### config.mk
export PLATFORM = ihp-sg13g2
export DESIGN_NAME = ysyx_22040237_ifu
export DESIGN_NICKNAME = d
export VERILOG_FILES = /design/src/rtl/ysyx_22040237_ifu_pkg.sv /design/src/rtl/ysyx_22040237_ifu_pc.sv /design/src/rtl/ysyx_22040237_ifu.sv
export SDC_FILE = /design/constraint.sdc
export NUM_CORES = 1
export LEC_CHECK = 0
export ABC_AREA = 1
export BUFFER_PORTS_ARGS = -buffer_cell sg13g2_buf_2
export CAP_MARGIN = 20
export CORE_UTILIZATION = 57
export DETAILED_ROUTE_END_ITERATION = 7
export PLACE_DENSITY = 0.88
export SLEW_MARGIN = 30
export SYNTH_ARGS = -nofsm -noshare
export SYNTH_HDL_FRONTEND = slang
export SYNTH_SLANG_ARGS = --single-unit
export TNS_END_PERCENT = 30
### constraint.sdc
create_clock -name clk -period 5.55 [get_ports clk]
set_input_delay 0.555 -clock clk [delete_from_list [all_inputs] [get_ports clk]]
set_output_delay 0.555 -clock clk [all_outputs]
set_load 0.02 [all_outputs]
### src/rtl/ysyx_22040237_ifu_pkg.sv
// Shared constants and state encoding for the instruction fetch unit.
package ysyx_22040237_ifu_pkg;
    localparam int ADDR_W_DEF = 64;
    localparam int INST_W_DEF = 32;
    localparam logic [63:0] RESET_PC_DEF = 64'h8000_0000;
    localparam logic [1:0] ALIGN_MASK = 2'b11;

    typedef enum logic [2:0] {
        S_IDLE = 3'd0,
        S_REQ  = 3'd1,
        S_WAIT = 3'd2,
        S_HOLD = 3'd3,
        S_HALT = 3'd4
    } state_t;
endpackage

### src/rtl/ysyx_22040237_ifu_pc.sv
// PC register: reset value, sequential +4 or redirect load (load wins).
module ysyx_22040237_ifu_pc #(
    parameter int ADDR_W = 64,
    parameter logic [ADDR_W-1:0] RESET_PC = 64'h8000_0000
) (
    input  logic              clk,
    input  logic              rst,
    input  logic              inc,
    input  logic              load,
    input  logic [ADDR_W-1:0] target,
    output logic [ADDR_W-1:0] pc,
    output logic [ADDR_W-1:0] pc_nxt
);
    always_comb begin
        pc_nxt = pc;
        if (load)
            pc_nxt = target;
        else if (inc)
            pc_nxt = pc + ADDR_W'(4);
    end

    always_ff @(posedge clk) begin
        if (rst)
            pc <= RESET_PC;
        else
            pc <= pc_nxt;
    end
endmodule

### src/rtl/ysyx_22040237_ifu.sv
// Instruction fetch unit: request/response fetch FSM with a one-entry
// instruction buffer, redirect handling, halt and misalignment detection.
module ysyx_22040237_ifu
    import ysyx_22040237_ifu_pkg::*;
#(
    parameter int ADDR_W = ADDR_W_DEF,
    parameter int INST_W = INST_W_DEF,
    parameter logic [ADDR_W-1:0] RESET_PC = RESET_PC_DEF
) (
    input  logic              clk,
    input  logic              rst,
    output logic              imem_req_valid_o,
    input  logic              imem_req_ready_i,
    output logic [ADDR_W-1:0] imem_addr_o,
    input  logic              imem_resp_valid_i,
    input  logic [INST_W-1:0] imem_resp_data_i,
    output logic              inst_valid_o,
    input  logic              inst_ready_i,
    output logic [INST_W-1:0] inst_o,
    output logic [ADDR_W-1:0] pc_o,
    input  logic              redirect_valid_i,
    input  logic [ADDR_W-1:0] redirect_pc_i,
    input  logic              halt_i,
    output logic              misalign_o,
    output logic              halted_o
);
    state_t state, st_n;
    logic kill, kill_n, mis_n;
    logic pc_inc, pc_load, latch;
    logic [ADDR_W-1:0] pc, pc_nxt;

    wire req_hs    = imem_req_valid_o & imem_req_ready_i;
    wire inst_hs   = inst_valid_o & inst_ready_i;
    wire mis_redir = redirect_valid_i && ((redirect_pc_i[1:0] & ALIGN_MASK) != 2'b00);

    ysyx_22040237_ifu_pc #(.ADDR_W(ADDR_W), .RESET_PC(RESET_PC)) u_pc (
        .clk    (clk),
        .rst    (rst),
        .inc    (pc_inc),
        .load   (pc_load),
        .target (redirect_pc_i),
        .pc     (pc),
        .pc_nxt (pc_nxt)
    );

    always_comb begin
        st_n    = state;
        kill_n  = kill;
        mis_n   = misalign_o;
        pc_inc  = 1'b0;
        pc_load = 1'b0;
        latch   = 1'b0;
        case (state)
            S_IDLE: begin
                if (mis_redir) begin
                    st_n  = S_HALT;
                    mis_n = 1'b1;
                end else begin
                    st_n = S_REQ;
                end
            end
            S_REQ: begin
                if (mis_redir) begin
                    st_n  = S_HALT;
                    mis_n = 1'b1;
                end else if (redirect_valid_i) begin
                    pc_load = 1'b1;
                    if (req_hs) begin
                        kill_n = 1'b1;
                        st_n   = S_WAIT;
                    end
                end else if (req_hs) begin
                    st_n = S_WAIT;
                end
            end
            S_WAIT: begin
                if (mis_redir) begin
                    st_n  = S_HALT;
                    mis_n = 1'b1;
                end else if (redirect_valid_i) begin
                    pc_load = 1'b1;
                    // Response landing now is the stale one; nothing else is outstanding.
                    if (imem_resp_valid_i) begin
                        kill_n = 1'b0;
                        st_n   = S_REQ;
                    end else begin
                        kill_n = 1'b1;
                    end
                end else if (imem_resp_valid_i) begin
                    if (kill) begin
                        kill_n = 1'b0;
                        st_n   = S_REQ;
                    end else begin
                        latch = 1'b1;
                        st_n  = S_HOLD;
                    end
                end
            end
            S_HOLD: begin
                if (inst_hs && halt_i) begin
                    st_n = S_HALT;
                end else if (mis_redir) begin
                    st_n  = S_HALT;
                    mis_n = 1'b1;
                end else if (redirect_valid_i) begin
                    pc_load = 1'b1;
                    st_n    = S_REQ;
                end else if (inst_hs) begin
                    pc_inc = 1'b1;
                    st_n   = S_REQ;
                end
            end
            S_HALT: st_n = S_HALT;
            default: st_n = S_IDLE;
        endcase
    end

    always_ff @(posedge clk) begin
        if (rst) begin
            state            <= S_IDLE;
            kill             <= 1'b0;
            imem_req_valid_o <= 1'b0;
            imem_addr_o      <= '0;
            inst_valid_o     <= 1'b0;
            inst_o           <= '0;
            pc_o             <= '0;
            misalign_o       <= 1'b0;
            halted_o         <= 1'b0;
        end else begin
            state            <= st_n;
            kill             <= kill_n;
            misalign_o       <= mis_n;
            imem_req_valid_o <= (st_n == S_REQ);
            inst_valid_o     <= (st_n == S_HOLD);
            halted_o         <= (st_n == S_HALT);
            imem_addr_o      <= pc_nxt;
            if (latch) begin
                inst_o <= imem_resp_data_i;
                pc_o   <= pc;
            end
        end
    end
endmodule

==> results of run 1 <==
-- cells by family after synthesis --
kind of cell           count (synthesis)  share of synthesized area, %
other                                  2                        0.0948
XOR/XNOR                               2                         0.190
buffers and inverters                308                          12.5
AO/OA/AOI/OAI                        347                          21.5
flip-flops                           164                          52.5
AND/OR/NAND/NOR                      234                          13.2
-- through the flow --
step / area [µm²] / std cells / utilization (%) / setup slack, ns / hold WS (ns)
after floorplan: 16500 / 1223 / - / 3.40 / 0.281
after global placement: 18600 / 1441 / 71.6 / 2.82 / 0.274
after detailed placement: 18600 / 1441 / 71.6 / 2.72 / 0.277
after CTS: 20100 / 1494 / 77.5 / 2.66 / 0.285
after global routing: 20100 / 1494 / 77.5 / 2.32 / 0.297
final: 20100 / 1494 / 77.5 / 2.62 / 0.285
-- worst paths after layout --
kind / start / end / cells after the start / slack [ns]
worst min register to register: inst_o[1]$_SDFFE_PP0P_ / inst_o[1]$_SDFFE_PP0P_ / 2 / 0.28
worst max register to register: imem_addr_o[3]$_SDFFE_PP0P_ / imem_addr_o[61]$_SDFFE_PP0P_ / 14 / 2.62
worst max-delay path: imem_addr_o[3]$_SDFFE_PP0P_ / imem_addr_o[61]$_SDFFE_PP0P_ / 14 / 2.62
worst min-delay path: inst_o[1]$_SDFFE_PP0P_ / inst_o[1]$_SDFFE_PP0P_ / 2 / 0.28
-- cell usage in the layout, fill, tap and decap left out --
master    netlist  final
nand2_1        82     82
tielo           1      4
nor2_1         27     27
a221oi_1        2      2
buf_2           0    262
nor3_2          6      6
and2_1          3      3
nor3_1         18     18
buf_8           0     33
xnor2_1         1      1
buf_1         124     81
a21oi_1       168    168
xor2_1          1      1
nand4_1         8      8
nand3_1        56     56
nand3b_1        2      2
tiehi           1    164
inv_1         182    186
o21ai_1       111    111
buf_16          0     16
dfrbpq_1      164    164
nand2b_1       16     16
a21oi_2         2      2
nor4_1          2      2
nor2_2          5      5
nand2_2         4      4
a21o_1          3      3
a22oi_1        61     61
nand2b_2        2      2
inv_4           1      1
nor2b_1         3      3
-- per-layer routing --
layer / vias to the layer above / share of wire (%) / global-route usage, %
Metal1: 4277 / - / -
Metal4: 2 / 3.6 / 0.0224
Metal3: 245 / 41 / 17.8
Metal5: - / 0.032 / 0
Metal2: 3808 / 55 / 33.2
-- worst register-to-register path, stage delays in order, from the launching register on --
cell      delay [ns]
dfrbpq_1        0.26
nand2_2         0.11
nor3_2          0.16
nand4_1         0.25
nor3_2          0.16
nand4_1         0.23
nor3_2          0.19
nand4_1         0.29
nor3_2          0.21
nand4_1         0.43
nor3_2          0.22
nand3_1         0.11
nand2_1         0.05
nand2_1         0.06
a21oi_2         0.07
-- state kept, by name, indices dropped and copies added (netlist names) --
signal,flops
halted_o,1
imem_addr_o,62
imem_req_valid_o,1
inst_o,32
inst_valid_o,1
kill,1
misalign_o,1
pc_o,62
state,2
u_pc.pc,1
-- power groups by stage --
stage               registers (mW)  clock network [mW]  logic, mW
finish                        1.62                1.25      0.102
global route                  1.62                1.32      0.113
CTS                           1.62                1.26     0.0983
detailed placement            1.64                   0     0.0966
global placement              1.64                   0     0.0946
floorplan                     1.64                   0     0.0526
-- cell type report --
cell class / count / area (µm²) / area share (%)
inverters: 183 / 1000 / 4.99
multi-input cells: 583 / 5340 / 26.6
clock buffers: 49 / 1500 / 7.49
tie cells: 168 / 1220 / 6.07
repair buffers: 343 / 2960 / 14.8
flip-flops and latches: 164 / 8030 / 40.0
clock inverters: 4 / 21.8 / 0.108
==> flow_metrics.py, run 1 <==
metrics = {
    "outcome": {
        "outcome": "complete, but fails checks",
        "violations": "fanout limit",
    },
    "global_route": {
        "grt_pass1_vias": 8236,
        "grt_usage_pct": 12.3,
        "grt_start_max_net_pins": 17,
        "grt_overflow": 0,
        "antenna_found_initial": 0,
        "grt_pass1_wl_um": 56600,
    },
    "floorplanning": {
        "dieArea_um2": 39500,
        "tapCellCount": 0,
        "die_h_um": 199,
        "core_area_um2": 25900,
        "fp-row-count": 42,
        "io_pins": 267,
        "die_width_um": 199,
        "initial_core_util_pct": 59.1,
    },
    "cells_and_area": {
        "fill_cells": 1076,
        "final_nets": 1595,
        "antenna_cells": 0,
        "area.growth.synth_to_final_pct": 31.2,
        "layout-drive-gt1-share_pct": 22.2,
    },
    "clock_tree": {
        "clk_pin_slew_worst_paths_ns": 0.03,
        "clk_latency_ns": 0.37,
        "cts-resized-gates": 0,
        "cts_tree": "built",
        "cts_setup_buffers": 0,
        "htreeDepth": 5,
        "hold_buffers": 0,
        "root_buffer": "buf_8",
        "clockBufferDepth": 3,
        "clock_sinks": 164,
        "cts_made_buffers": 49,
    },
    "synth": {
        "synth_commonest_cells": "182 x inv_1, 168 x a21oi_1, 164 x dfrbpq_1, 124 x buf_1, 111 x o21ai_1",
        "synthFlopType": "dfrbpq_1",
        "yosysSeqAreaShare_pct": 52.5,
        "ys.warnings.count": 1,
        "synthDistinctLibCells": 29,
        "synthCells": 1057,
        "yosysTopAreaCell": "dfrbpq_1",
        "ys_seq_elements": 164,
        "ys_top_cells_by_area": "dfrbpq_1 52%, a21oi_1 10%, o21ai_1 6.6%",
        "syn_area_um2": 15300,
        "synth_area_per_cell_um2": 14.5,
        "yosysMostFrequentCell": "inv_1",
        "synth_top_cell_area_share_pct": 52.5,
    },
    "sta": {
        "max_slew_margin_pct": 82.1,
        "finClkSkew_ns": 0.00985,
        "finalCritPeriodShare_pct": 52.8,
        "slew_viol_final": 0,
        "tns_ns": 0,
        "period_minus_slack_ns": 2.93,
        "setup_violations": 0,
        "max_freq_ghz": 0.341,
        "drv_fanout": 1,
        "grt_setup_unrepaired": "no",
        "tightest_slew_ns": 0.449,
        "finalHoldViolCount": 0,
    },
    "power_and_ir_drop": {
        "max-vdd-ir-drop_mv": 12.0,
        "p_int_mw": 2.51,
        "p_leak_nw": 507,
        "swShare_pct": 15.7,
        "pwr-share-seq_pct": 54.5,
        "power_frac_clock_pct": 42.1,
        "power_density_nw_per_um2": 148,
        "total_power_mw": 2.98,
        "power_switching_mw": 0.468,
        "combPwrFrac_pct": 3.4,
    },
    "detailed_routing": {
        "drtAntennaViolNets": 0,
        "drt_pass1_iterations": 5,
        "wire_per_inst_um": 24.8,
        "viasPerCell": 5.58,
        "wl_metal3_um": 15300,
        "drt_iter0_markers": 576,
        "drc_errors": 0,
        "dr_wl_metal4_um": 1340,
        "num_vias": 8332,
        "drt_wl_total_um": 37000,
        "drt-metal2-wl_um": 20400,
    },
    "placed_design": {
        "gp_congestion": 0.553,
        "dp_hpwl_um": 28600,
        "portBuffers": 262,
    },
    "setup_path": {
        "slowest_delay_ns": 0.43,
        "critical-path-top-delay-family": "simple AND/OR/NAND/NOR gates",
        "cpMostUsedCell": "nor3_2",
        "critPathMaxFanout": 6,
        "critical_path.startpoint_type": "flip-flop",
        "worstSetupPathType": "flip-flop to flip-flop",
        "cp.buffers_inverters": 0,
        "slowest_stage": "nand4_1",
        "crit_chain": "nand2_2 > nor3_2 > nand4_1 > nor3_2 > nand4_1 > nor3_2 > nand4_1 > nor3_2 > nand4_1 > nor3_2 > nand3_1 > nand2_1 > nand2_1 > a21oi_2",
        "required_ns": 5.79,
        "worstPathArrival_ns": 3.17,
        "crit_path_end_kind": "flip-flop",
    },
    "job": {
        "cap_violations": 0,
    },
    "worst_hold_path": {
        "hold_class": "flip-flop to flip-flop",
    },
}
(Power assumes the default switching activity.)
==> inputs of run 2 (changes only) <==
- CORE_UTILIZATION: 57 -> 53
- PLACE_DENSITY: 0.88 -> 0.82
- clock period: 5.55 -> 3.1 ns (I/O delays scaled with it)
==> run 2 against run 1 <==
- the run still ends with fanout limit unresolved
- cell count grew 0.54%
- total power rose by 78%
- maximum frequency is 13% higher
- final area rose by 0.33%
- critical path type unchanged
- highest routed layer is now Metal4
==> flow_metrics.py, run 2 (same netlist as run 1, synthesis figures left out) <==
metrics = {
    "outcome": {
        "outcome": "complete, but fails checks",
        "violations": "fanout limit",
    },
    "clock_tree": {
        "clock_sinks": 164,
        "hold_buffers": 0,
        "clockBufferDepth": 3,
        "htreeDepth": 5,
        "cts_tree": "built",
        "clk_pin_slew_worst_paths_ns": 0.03,
        "cts_made_buffers": 49,
        "cts-resized-gates": 0,
        "root_buffer": "buf_8",
        "clk_latency_ns": 0.38,
    },
    "placed_design": {
        "portBuffers": 262,
        "dp_hpwl_um": 28400,
        "placed_area_um2": 18600,
        "gp_congestion": 0.548,
    },
    "cells_and_area": {
        "layout-drive-gt1-share_pct": 22.2,
        "fill_cells": 1357,
        "mostFrequentLayoutCell": "buf_2",
        "reg_top3": "imem_addr_o: 62 flops, pc_o: 62 flops, inst_o: 32 flops",
        "antenna_cells": 0,
        "final_nets": 1603,
        "layout_common_cells": "263 x buf_2, 186 x inv_1, 168 x a21oi_1",
        "multi_input_comb_area_um2": 5340,
        "seqCellArea_um2": 8030,
        "area.growth.synth_to_final_pct": 31.7,
        "postLayoutCellArea_um2": 20200,
    },
    "job": {
        "cap_violations": 0,
    },
    "setup_path": {
        "worstSetupPathType": "flip-flop to flip-flop",
        "critPathMaxFanout": 6,
        "reg2reg_depth": 15,
        "critical_path.startpoint_type": "flip-flop",
        "worstPathArrival_ns": 2.85,
        "r2r-start": "imem_addr_o[2]$_SDFFE_PP0P_",
        "required_ns": 3.35,
        "crit_start": "imem_addr_o[2]$_SDFFE_PP0P_",
        "crit_path_end_kind": "flip-flop",
    },
    "global_route": {
        "grt_util_metal3_pct": 16.2,
        "grt_use_metal4_pct": 0.276,
        "antenna_found_initial": 0,
        "grtUsagemetal2_pct": 29.8,
        "grt_pass1_vias": 8111,
        "grt.busiest_layer": "Metal2",
        "grt_start_max_net_pins": 17,
        "grt_usage_pct": 11.2,
        "grt_pass1_wl_um": 54500,
        "grt_overflow": 0,
    },
    "power_and_ir_drop": {
        "max-vdd-ir-drop_mv": 4.67,
        "power_density_nw_per_um2": 263,
        "p_leak_nw": 621,
    },
    "floorplanning": {
        "die_width_um": 205,
        "core_area_um2": 28200,
        "tapCellCount": 0,
        "initial_core_util_pct": 54.3,
        "die_h_um": 205,
        "fp-row-count": 44,
        "io_pins": 267,
        "dieArea_um2": 42000,
    },
    "detailed_routing": {
        "drt_iter0_markers": 315,
        "wl_metal3_um": 14600,
        "drt_pass1_iterations": 4,
        "num_vias": 8051,
        "drtAntennaViolNets": 0,
        "drt-metal2-wl_um": 20000,
        "drt_wl_total_um": 35700,
        "viasPerCell": 5.36,
        "wire_per_inst_um": 23.8,
        "drc_errors": 0,
        "dr_wl_metal4_um": 1090,
    },
    "sta": {
        "period_minus_slack_ns": 2.60,
        "drv_fanout": 1,
        "finalCritPeriodShare_pct": 84.0,
        "setup_violations": 0,
        "finalHoldViolCount": 0,
        "tns_ns": 0,
        "slew_viol_final": 0,
        "max_freq_ghz": 0.384,
        "finClkSkew_ns": 0.0165,
        "max_slew_margin_pct": 77.1,
        "grt_setup_unrepaired": "no",
        "tightest_slew_ns": 0.574,
    },
    "worst_hold_path": {
        "hold_class": "input port to flip-flop",
        "hp-start": "imem_resp_data_i[10]",
        "whs_path_depth": 3,
    },
}
run 2: changes by cell type in the layout (fill, tap and decap cells not counted), sizes merged:
| cell | change |
|---|---|
| buf | +8 |
run 2: report_power, final:
part / internal (mW) / total [mW] / switching, mW
Sequential: 2.89 / 2.91 / 0.0139
Combinational: 0.0679 / 0.180 / 0.112
Clock: 1.53 / 2.22 / 0.687
Total: 4.49 / 5.31 / 0.813
run 2: path summary, 6_finish.rpt:
check | slack, ns | end
min | 0.14 | inst_o[10]$_SDFFE_PP0P_
min reg2reg | 0.28 | pc_o[20]$_SDFFE_PP0P_
max | 0.50 | imem_addr_o[61]$_SDFFE_PP0P_
max reg2reg | 0.50 | imem_addr_o[61]$_SDFFE_PP0P_
run 2: area by class of cell:
class                      instances  area share (%)
timing repair buffer             351            15.0
inverter                         183            4.97
sequential                       164            39.9
clock inverter                     4           0.108
multi-input combinational        583            26.5
tie                              168            6.05
clock buffer                      49            7.46
run 2: layer usage:
metal	part of all wire [%]	vias up
Metal2	56	3571
Metal3	41	178
Metal4	3.1	0
Metal1	-	4302
Metal5	0	-
run 2: critical path: stages, from the launching register on:
cell and delay, ns:
dfrbpq_1 0.25, nand2_2 0.10, nor3_2 0.15, nand4_1 0.25, nor3_2 0.15, nand4_1 0.24, nor3_2 0.19, nand4_1 0.27
nor3_2 0.21, nand4_1 0.16, buf_4 0.13, nor3_2 0.12, nand3_1 0.09, nand2_1 0.05, nand2_1 0.06, a21oi_2 0.06
run 2: per-stage QoR:
stage / std cells / setup WS (ns) / hold slack (ns) / power [mW] / util [%]
6_report: 1502 / 0.495 / 0.141 / 5.31 / 71.5
5_1_grt: 1502 / 0.187 / 0.124 / 5.44 / 71.5
4_1_cts: 1500 / 0.260 / 0.120 / 5.32 / 71.4
3_5_place_dp: 1447 / 0.290 / 0.278 / 3.10 / 66.0
3_3_place_gp: 1447 / 0.357 / 0.275 / 3.10 / 66.0
2_1_floorplan: 1223 / 0.955 / 0.281 / 3.02 / -
run 2: repair_timing:
| action | 4_1_cts | 5_1_grt |
|---|---|---|
| endpoints found under the setup margin | 0 | 5 |
| endpoints found under the hold margin | 0 | 0 |
| setup buffers | 0 | 2 |
==> inputs of run 3 (changes only) <==
- CORE_UTILIZATION: 53 -> 48
- PLACE_DENSITY: 0.82 -> 0.78
- clock period: 3.1 -> 2.13 ns (I/O delays scaled with it)
==> run 3 against run 2 <==
- the run ends with fanout limit, setup timing unresolved
- die area is 8.6% higher
- sequential power is 45% higher
- via count is 5.8% higher
- clock power is 47% higher
- register-to-register slack worse by 0.74 ns
- hold slack worse by 0.093 ns
- critical path depth is 12 higher
- count of clock-buffer cells in the layout stayed put
- clock skew is 0.0054 ns lower
- non-clock buffer count is 76 higher
- combinational power is 49% higher
==> flow_metrics.py, run 3 (same netlist as run 1, synthesis figures left out) <==
metrics = {
    "detailed_routing": {
        "drt_wl_total_um": 38000,
        "viasPerCell": 5.40,
        "wl_metal3_um": 15800,
        "num_vias": 8514,
        "dr_wl_metal4_um": 1260,
        "drtAntennaViolNets": 0,
        "drt_iter0_markers": 571,
        "drc_errors": 0,
        "drt-metal2-wl_um": 20900,
        "drt_pass1_iterations": 5,
        "wire_per_inst_um": 24.1,
    },
    "floorplanning": {
        "tapCellCount": 0,
        "dieArea_um2": 45600,
        "fp-row-count": 46,
        "die_h_um": 214,
        "io_pins": 267,
        "initial_core_util_pct": 49.4,
        "die_width_um": 214,
        "core_area_um2": 31000,
    },
    "power_and_ir_drop": {
        "power_frac_clock_pct": 42.0,
        "total_power_mw": 7.76,
        "pwr-share-seq_pct": 54.5,
        "swShare_pct": 15.7,
        "combPwrFrac_pct": 3.4,
        "p_leak_nw": 757,
        "max-vdd-ir-drop_mv": 6.22,
        "p_int_mw": 6.54,
        "power_switching_mw": 1.22,
        "power_density_nw_per_um2": 372,
    },
    "clock_tree": {
        "cts_made_buffers": 49,
        "root_buffer": "buf_8",
        "hold_buffers": 0,
        "clk_latency_ns": 0.38,
        "cts_tree": "built",
        "clock_sinks": 164,
        "clk_pin_slew_worst_paths_ns": 0.03,
        "htreeDepth": 5,
        "clockBufferDepth": 3,
    },
    "global_route": {
        "grt_start_max_net_pins": 17,
        "grt_pass1_wl_um": 55700,
        "grt_pass1_vias": 8123,
        "antenna_found_initial": 0,
        "grt_overflow": 0,
        "grt_usage_pct": 10.6,
    },
    "placed_design": {
        "gp_congestion": 0.578,
        "dp_hpwl_um": 29100,
        "portBuffers": 262,
    },
    "outcome": {
        "outcome": "complete, but fails checks",
        "violations": "fanout limit, setup timing",
    },
    "sta": {
        "tightest_slew_ns": 0.380,
        "whs_ns": 0.0483,
        "tns_ns": -0.623,
        "max_freq_ghz": 0.422,
        "grt_setup_unrepaired": "yes",
        "drv_fanout": 1,
        "finalHoldViolCount": 0,
        "period_minus_slack_ns": 2.37,
        "slew_viol_final": 0,
        "finClkSkew_ns": 0.0111,
        "finalWorstSetupSlack_ns": -0.240,
        "max_slew_margin_pct": 84.8,
        "finalCritPeriodShare_pct": 111,
        "setup_violations": 11,
    },
    "cells_and_area": {
        "reg_top3": "imem_addr_o: 62 flops, pc_o: 62 flops, inst_o: 32 flops",
        "antenna_cells": 0,
        "area.growth.synth_to_final_pct": 36.2,
        "mostFrequentLayoutCell": "buf_2",
        "layout-drive-gt1-share_pct": 24.1,
        "layout_common_cells": "275 x buf_2, 177 x inv_1, 164 x a21oi_1, 164 x tiehi, 160 x dfrbpq_1",
        "final_nets": 1679,
    },
    "setup_path": {
        "critical_path.startpoint_type": "flip-flop",
        "crit_path_end_kind": "flip-flop",
        "worstPathArrival_ns": 2.62,
        "required_ns": 2.38,
        "worstSetupPathType": "flip-flop to flip-flop",
        "critPathMaxFanout": 3,
    },
    "worst_hold_path": {
        "hold_class": "input port to flip-flop",
    },
    "job": {
        "cap_violations": 0,
    },
}
run 3: cell count changes in the layout (fill, tap and decap cells not counted), moves of 6 or more:
| cell | previous run | this run |
|---|---|---|
| buf_1 | 87 | 150 |
| buf_2 | 263 | 275 |
| inv_1 | 186 | 177 |
| inv_2 | 0 | 8 |
| nand2_1 | 82 | 73 |
| nand2_2 | 4 | 13 |
| nor2_1 | 27 | 21 |
| nor2_2 | 5 | 11 |
run 3: path summary, 6_finish.rpt:
kind,cells past startpoint,to,from,slack [ns]
max,27,imem_addr_o[9]$_SDFFE_PP0P_,imem_addr_o[3]$_SDFFE_PP0P_,-0.24
min,3,inst_o[13]$_SDFFE_PP0P_,imem_resp_data_i[13],0.05
max reg2reg,27,imem_addr_o[9]$_SDFFE_PP0P_,imem_addr_o[3]$_SDFFE_PP0P_,-0.24
min reg2reg,2,pc_o[36]$_SDFFE_PP0P_,pc_o[36]$_SDFFE_PP0P_,0.28
run 3: worst max-delay path: stages (launching register included):
cell and delay (ns):
dfrbpq_2 0.19, nand2_2 0.06, nor3_2 0.09, nand4_1 0.10, buf_2 0.11, buf_1 0.07, buf_1 0.07, buf_1 0.06
buf_1 0.06, buf_1 0.06, buf_1 0.06, buf_1 0.07, buf_1 0.06, buf_1 0.06, buf_1 0.07, buf_1 0.08
buf_1 0.08, buf_1 0.09, buf_1 0.08, buf_1 0.08, buf_1 0.07, buf_1 0.07, buf_1 0.06, buf_2 0.08
nor2_1 0.10, nor3_1 0.07, a221oi_1 0.10, nor2_1 0.05
run 3: cell type report:
cell class                 instances  area [µm²]
multi-input combinational        583        5430
clock buffer                      49        1500
sequential                       164        8040
clock inverter                     4        21.8
tie                              168        1220
fill                            1569       10100
timing repair buffer             427        3610
inverter                         183        1020
run 3: layer usage:
metal | global-route usage, % | vias to the layer above | share of wire [%]
Metal5 | 0 | - | 0.021
Metal4 | 0.0194 | 2 | 3.3
Metal3 | 15.7 | 218 | 42
Metal2 | 27.8 | 3831 | 55
Metal1 | - | 4463 | -
run 3: power groups by stage:
stage               sequential, mW  clock, mW  combinational [mW]
floorplan                     4.26          0               0.137
global placement              4.26          0               0.253
detailed placement            4.26          0               0.256
CTS                           4.23       3.29               0.259
global route                  4.23       3.43               0.297
finish                        4.23       3.26               0.268
run 3: metrics by stage:
stage	utilization, %	setup slack (ns)	instance area (µm²)	std cells
finish	67.3	-0.240	20900	1578
global route	67.3	-0.390	20900	1578
floorplan	-	-0.0151	16500	1223
global placement	60.5	-0.0220	18700	1462
detailed placement	60.5	-0.0851	18700	1462
CTS	66.5	-0.0877	20600	1554
run 3: repair_timing:
item,in CTS,in global routing
endpoints found under the hold margin,0,0
setup endpoints to repair,14,38
setup buffers,39,29
resized for setup,13,29
pin swaps,18,25
